==> config.mk <==
export PLATFORM = ihp-sg13g2
export DESIGN_NAME = dff_reg_arbiter
export DESIGN_NICKNAME = d
export VERILOG_FILES = /design/src/rtl/dff_reg_arbiter.sv
export SDC_FILE = /design/constraint.sdc
export NUM_CORES = 1
export LEC_CHECK = 0
export BUFFER_PORTS_ARGS = -buffer_cell sg13g2_buf_2
export CORE_ASPECT_RATIO = 0.8
export CORE_MARGIN = 24
export CORE_UTILIZATION = 54
export DETAILED_ROUTE_END_ITERATION = 7
export PLACE_DENSITY = 0.86
export SYNTH_ARGS = -nofsm -noshare
export SYNTH_HDL_FRONTEND = slang
export SYNTH_SLANG_ARGS = --single-unit
export TNS_END_PERCENT = 50
==> constraint.sdc <==
create_clock -name CLK -period 2.25 [get_ports CLK]
set_clock_uncertainty 0.2 [all_clocks]
set_input_delay 0.1125 -clock CLK [delete_from_list [all_inputs] [get_ports CLK]]
set_output_delay 0.1125 -clock CLK [all_outputs]
set_load 0.03 [all_outputs]
==> src/rtl/dff_reg_arbiter.sv <==
// Round-robin arbiter and write sequencer for one shared register bank.
// One winner per arbitration writes its slice; lock allows bounded bursts.
module dff_reg_arbiter #(
  parameter int unsigned N_REQ    = 4,
  parameter int unsigned WIDTH    = 8,
  parameter int unsigned MAX_HOLD = 4
) (
  input  logic                                      CLK,
  input  logic                                      RST,
  input  logic [N_REQ-1:0]                          req,
  input  logic [N_REQ-1:0]                          lock,
  input  logic [N_REQ*WIDTH-1:0]                    wdata,
  output logic [N_REQ-1:0]                          grant,
  output logic [N_REQ-1:0]                          ack,
  output logic [WIDTH-1:0]                          q,
  output logic                                      q_vld,
  output logic [((N_REQ > 1) ? $clog2(N_REQ) : 1)-1:0] owner
);

  localparam int unsigned IDX_W  = (N_REQ > 1) ? $clog2(N_REQ) : 1;
  localparam int unsigned HOLD_W = $clog2(MAX_HOLD + 1);

  typedef enum logic {
    ST_IDLE  = 1'b0,
    ST_WRITE = 1'b1
  } state_t;

  state_t              state, state_nxt;
  logic [N_REQ-1:0]    grant_nxt;
  logic [N_REQ-1:0]    ack_nxt;
  logic [WIDTH-1:0]    q_nxt;
  logic                q_vld_nxt;
  logic [IDX_W-1:0]    owner_nxt;
  logic [IDX_W-1:0]    ptr, ptr_nxt;
  logic [IDX_W-1:0]    gidx, gidx_nxt;
  logic [HOLD_W-1:0]   hold_cnt, hold_nxt;
  logic                win_vld;
  logic [IDX_W-1:0]    win_idx;

  // Rotating priority scan starting just after the last granted index.
  always_comb begin
    win_vld = 1'b0;
    win_idx = '0;
    for (int unsigned i = 1; i <= N_REQ; i++) begin
      if (!win_vld && req[IDX_W'((32'(ptr) + i) % N_REQ)]) begin
        win_vld = 1'b1;
        win_idx = IDX_W'((32'(ptr) + i) % N_REQ);
      end
    end
  end

  // State and datapath registers; reset drops any in-flight write.
  always_ff @(posedge CLK or negedge RST) begin
    if (!RST) begin
      state    <= ST_IDLE;
      grant    <= '0;
      ack      <= '0;
      q        <= '0;
      q_vld    <= 1'b0;
      owner    <= '0;
      ptr      <= IDX_W'(N_REQ - 1);
      gidx     <= '0;
      hold_cnt <= '0;
    end else begin
      state    <= state_nxt;
      grant    <= grant_nxt;
      ack      <= ack_nxt;
      q        <= q_nxt;
      q_vld    <= q_vld_nxt;
      owner    <= owner_nxt;
      ptr      <= ptr_nxt;
      gidx     <= gidx_nxt;
      hold_cnt <= hold_nxt;
    end
  end

  // Next-state and next-output logic.
  always_comb begin
    state_nxt = state;
    grant_nxt = grant;
    ack_nxt   = '0;
    q_nxt     = q;
    q_vld_nxt = q_vld;
    owner_nxt = owner;
    ptr_nxt   = ptr;
    gidx_nxt  = gidx;
    hold_nxt  = hold_cnt;
    unique case (state)
      ST_IDLE: begin
        grant_nxt = '0;
        if (win_vld) begin
          grant_nxt = N_REQ'(1) << win_idx;
          gidx_nxt  = win_idx;
          hold_nxt  = HOLD_W'(1);
          state_nxt = ST_WRITE;
        end
      end
      ST_WRITE: begin
        if (!req[gidx]) begin
          grant_nxt = '0;
          ptr_nxt   = gidx;
          state_nxt = ST_IDLE;
        end else begin
          q_nxt     = wdata[32'(gidx) * WIDTH +: WIDTH];
          ack_nxt   = N_REQ'(1) << gidx;
          q_vld_nxt = 1'b1;
          owner_nxt = gidx;
          if (lock[gidx] && (hold_cnt < HOLD_W'(MAX_HOLD))) begin
            hold_nxt = hold_cnt + HOLD_W'(1);
          end else begin
            grant_nxt = '0;
            ptr_nxt   = gidx;
            state_nxt = ST_IDLE;
          end
        end
      end
      default: begin
        state_nxt = ST_IDLE;
        grant_nxt = '0;
      end
    endcase
  end

endmodule

# Yosys cells after proc, flatten, opt, wreduce, memory -nomap -nowiden
# Cells that the tools add are included.
[totals]
mem_bits_rw = 0
rom_bits = 0
input_bits = 42
wordCells = 76
latchBits = 0
mem_count = 0
regBits = 27
output_inout_bits = 19
[classes]
bitwise = 1
mul = 0
n_eq_ne = 5
n_mux = 36
n_addsub = 5
shift = 3
n_reduce_logical = 11
order_cmp = 6
div_mod_pow = 0
[op_table]
columns = ["cell", "count"]
rows = [
  ["$shiftx 32x6->8", 1],
  ["$mux 4", 5],
  ["$lt 2x3->1 const B", 5],
  ["$mux 1", 13],
  ["$bmux 1 s2", 6],
  ["$mux 2", 6],
  ["$mux 3", 3],
  ["$pmux 4 s2", 1],
  ["$shl 1x2->4 const A", 2],
  ["$pmux 3 s2", 1],
  ["$reduce_and 2->1", 3],
  ["$add 2x1->2 const B", 2],
  ["$add 2x2->2 const B", 2],
  ["$logic_and 1x1->1", 4],
  ["$ne 2x1->1 const B", 2],
  ["$ne 2x2->1 const B", 2],
  ["$add 3x1->3 const B", 1],
  ["$logic_not 1->1", 3],
  ["$lt 3x3->1 const B", 1],
  ["$ne 3x3->1 const B", 1],
  ["$reduce_and 3->1", 1],
  ["$pmux 1 s2", 1],
  ["$not 1->1", 1],
]

# Longest topological paths before layout
[depth]
depth_word = 16
depth_mapped = 7

# Worst setup path before layout
# No wires, ideal clock.
[synth_path]
path_type = "reg-to-reg"
startpoint = "register gidx[0]"
endpoint = "register q[5]"
path_buffers = 2
required_time_ns = 1.928
stages_incl_launch_ff = 6
setup_time_ns = 0.122
slack_ns = 1.025
arrival_time_ns = 0.902
cell_sequence = "dfrbpq_1 > mux4_1 > nand2_1 > buf_2 > buf_2 > mux2_1"
[synth_via]
elab_chain_len = 3
elab_cells_between_ends = 4
[synth_rtl]
columns = ["item", "line_no", "text"]
rows = [
  ["start: declaration", "35", "logic [IDX_W-1:0] gidx, gidx_nxt;"],
  ["start signal: assignment", "72", "gidx <= gidx_nxt;"],
  ["parallel branches: the longest is 3 deep, another holds $shiftx 32x6->8", "n/a", ""],
  ["end signal: assignment", "68", "q <= q_nxt;"],
  ["end: declaration", "15", "output logic [WIDTH-1:0] q,"],
]
# Parallel ways; which one is timed is not known. The select of a mux whose other input is x is not followed.
# A chain may end at the register's enable or synchronous reset.

# Worst setup path in the final report
[layout_path]
startpoint = "register gidx[0]"
endpoint = "register owner[0] (netlist name)"
[layout_via]
elab_chain_len = 3
[layout_rtl]
columns = ["item", "line_no", "text"]
rows = [
  ["$bmux 1 s2", "99", "if (!req[gidx]) begin"],
  ["$mux 1 (not written as such)", "99", ""],
  ["$reduce_and 2->1 (no source line)", "n/a", ""],
  ["end signal: assignment", "70", "owner <= owner_nxt;"],
  ["end: declaration", "17", "output logic [((N_REQ > 1) ? $clog2(N_REQ) : 1)-1:0] owner"],
]
# Several ways; a longest one is shown, not always the timed one. The select of a mux whose other input is x is not followed.

==> impl_metrics.tcl <==
set metrics [dict create \
    status "finished, final reports clean" \
    grt.overflow.total 0 \
    maxSlewViolCount 0 \
    reg2reg_depth 6 \
    area_delta_synth_final_pct 23.5 \
    tritoncts "built" \
    clockRootBuffer "buf_4" \
    post-dp-hpwl_um 5470 \
    hp-start "wdata[21]" \
    crit_path_start "gidx[0]" \
    cts.sink_count 27 \
    htreeDepth 2 \
    setup_violations 0 \
    synth_area_leaders "dfrbpq_1 49%, mux4_1 14%, mux2_1 8.1%" \
    finalCritPeriodShare_pct 68.4 \
    cp-start-kind "register" \
    period_needed_ps 1540 \
    synthCells 127 \
    leakagePower_nw 114 \
    critPathCaptureType "register" \
    crit_fanout 8 \
    start_util_pct 56.4 \
    min_path_type "in -> reg" \
    synth_cell_types 25 \
    syn_area_per_cell_um2 21.1 \
    route.vias.total 1280 \
    drc 0 \
    multi_input_area_mm2 0.00120 \
    finalHoldViolCount 0 \
    drv_cap 0 \
    clk_pin_slew_ps 50 \
    insertedDiodeCount 0 \
    yosysWarnings 1 \
    yosysTopAreaCell "dfrbpq_1" \
    routed_wl_um 6530 \
    die_w_um 127 \
    regToRegEndpoint "owner[0]" \
    slew_headroom_pct 86.4 \
    tightest_slew_ps 341 \
    synth_top_area_share_pct 49.3 \
    ys.flop_type "dfrbpq_1" \
    die-area_mm2 0.0141 \
    portBuffers 60 \
    mostFrequentLayoutCell "buf_2" \
    worstPathRequired_ps 2110 \
    placeableCoreArea_mm2 0.00476 \
    final_cell_mix "61 x buf_2, 27 x dfrbpq_1, 12 x mux2_1, 12 x o21ai_1" \
    cts_setup_buffers 0 \
    ys_seq_area_share_pct 49.3 \
    viasPerCell 6.43 \
    grt_pass1_wl_um 9810 \
    dr.pass1.iters 4 \
    clock.fmax_mhz 650 \
    rsz0062_at_grt "no" \
    n_tap_cell 0 \
    rrSetupSlack_ps 710 \
    clock_path_buffers 2 \
    fillers 215 \
    numCtsBuffers 5 \
    antenna_left 0 \
    ir_worst_vdd_mv 5.81 \
    r2r_start "gidx[0]" \
    ys_ff_latch 27 \
    crit_type "reg -> reg" \
    drive_gt1_share_pct 33.7 \
    holdPathEnd "q[5]" \
    rows 16 \
    fin_tns_setup_ps 0 \
    ios 61 \
    crit_arrival_ps 1400 \
    clk_latency_ps 200 \
    grt_start_max_net_pins 9 \
    die_y_um 111 \
    syn_nets 169 \
    seqCellArea_mm2 0.00132 \
    drt_iter0_markers 126 \
    wire_per_inst_um 32.8 \
    layout.nets 242 \
    antenna_found_initial 0 \
    grt_usage_pct 6.35 \
    drv_fanout 0 \
    place_congestion 0.513 \
    powerDensity_mw_per_mm2 636 \
    holdWs_ps 62.3 \
    grt_pass1_vias 1325 \
    holdPathStages 3 \
    netlist_area_mm2 0.00269 \
]
-- final cells by class --
type	instances	share of cell area (%)
sequential	27	39.9
clock inverter	1	0.164
inverter	8	2.19
timing repair buffer	72	19.4
multi-input combinational	86	36.2
clock buffer	5	2.19
-- cells in the mapped netlist (2+ instances only) --
cell type   n
mux2_1     12
nor2b_1     2
nand3_1     3
nand3b_1    2
inv_1       7
a21o_1      2
buf_2       4
a21oi_1     3
nand4_1     6
nand2_1     7
mux4_1     10
or2_1       4
dfrbpq_1   27
nor2_1      4
nor3_1      4
o21ai_1    12
and2_1      6
nand2b_1    3
a22oi_1     3
-- kinds of logic after synthesis --
| kind of cell | after synthesis | synth area share, % |
|---|---|---|
| AND/OR/NAND/NOR | 43 | 14.7 |
| flip-flops | 27 | 49.3 |
| multiplexers | 22 | 22.3 |
| AO/OA/AOI/OAI | 21 | 7.77 |
| buffers and inverters | 14 | 6.01 |
-- repair_timing --
action | in CTS | in global routing
gates resized for setup | 0 | 0
hold buffers | 1 | 0
endpoints found under the hold margin | 5 | 0
-- critical path, cell delays in order, from the launching register on --
cell	delay (ps)
dfrbpq_1	280
mux4_1	270
nand2_1	120
buf_1	200
buf_1	200
nand2_1	90
o21ai_1	50
-- worst max-delay path by stage --
stage | slack (ps) | cells after the start | end
CTS | 740 | 6 | owner[0]
detailed placement | 770 | 6 | owner[0]
global route | 610 | 6 | owner[0]
finish | 710 | 6 | owner[0]
floorplan | 1030 | 5 | q[5]
global placement | 820 | 4 | q[4]
-- registers in the layout (all words and copies together) (netlist names) --
name      count
owner         2
state         1
ack           4
hold_cnt      3
grant         4
ptr           2
q             8
gidx          2
q_vld         1
-- through the flow --
| stage | cells | cell area (µm²) | util, % | worst slack [ps] | total power (W) |
|---|---|---|---|---|---|
| after floorplan | 127 | 2690 | - | 1030 | 0.00171 |
| after global placement | 192 | 3220 | 67.7 | 821 | 0.00190 |
| after detailed placement | 192 | 3220 | 67.7 | 768 | 0.00194 |
| after CTS | 199 | 3320 | 69.7 | 741 | 0.00212 |
| after global routing | 199 | 3320 | 69.7 | 606 | 0.00222 |
| final | 199 | 3320 | 69.7 | 712 | 0.00211 |
-- where the power goes --
| part | internal, W | switching (W) | total (W) |
|---|---|---|---|
| Clock | 0.0000836 | 0.0000985 | 0.000182 |
| Combinational | 0.000448 | 0.000460 | 0.000909 |
| Sequential | 0.000927 | 0.0000930 | 0.00102 |
| Total | 0.00146 | 0.000652 | 0.00211 |
-- routing by layer --
metal	routed length [µm]	up-vias	global-route usage [%]	part of all wire, %
Metal2	3960	590	18.6	61
Metal1	-	641	-	-
Metal4	258	0	0	4.0
Metal3	2310	49	8.04	35
Metal5	0	-	0	0
Power figures use the tool's default switching activity.
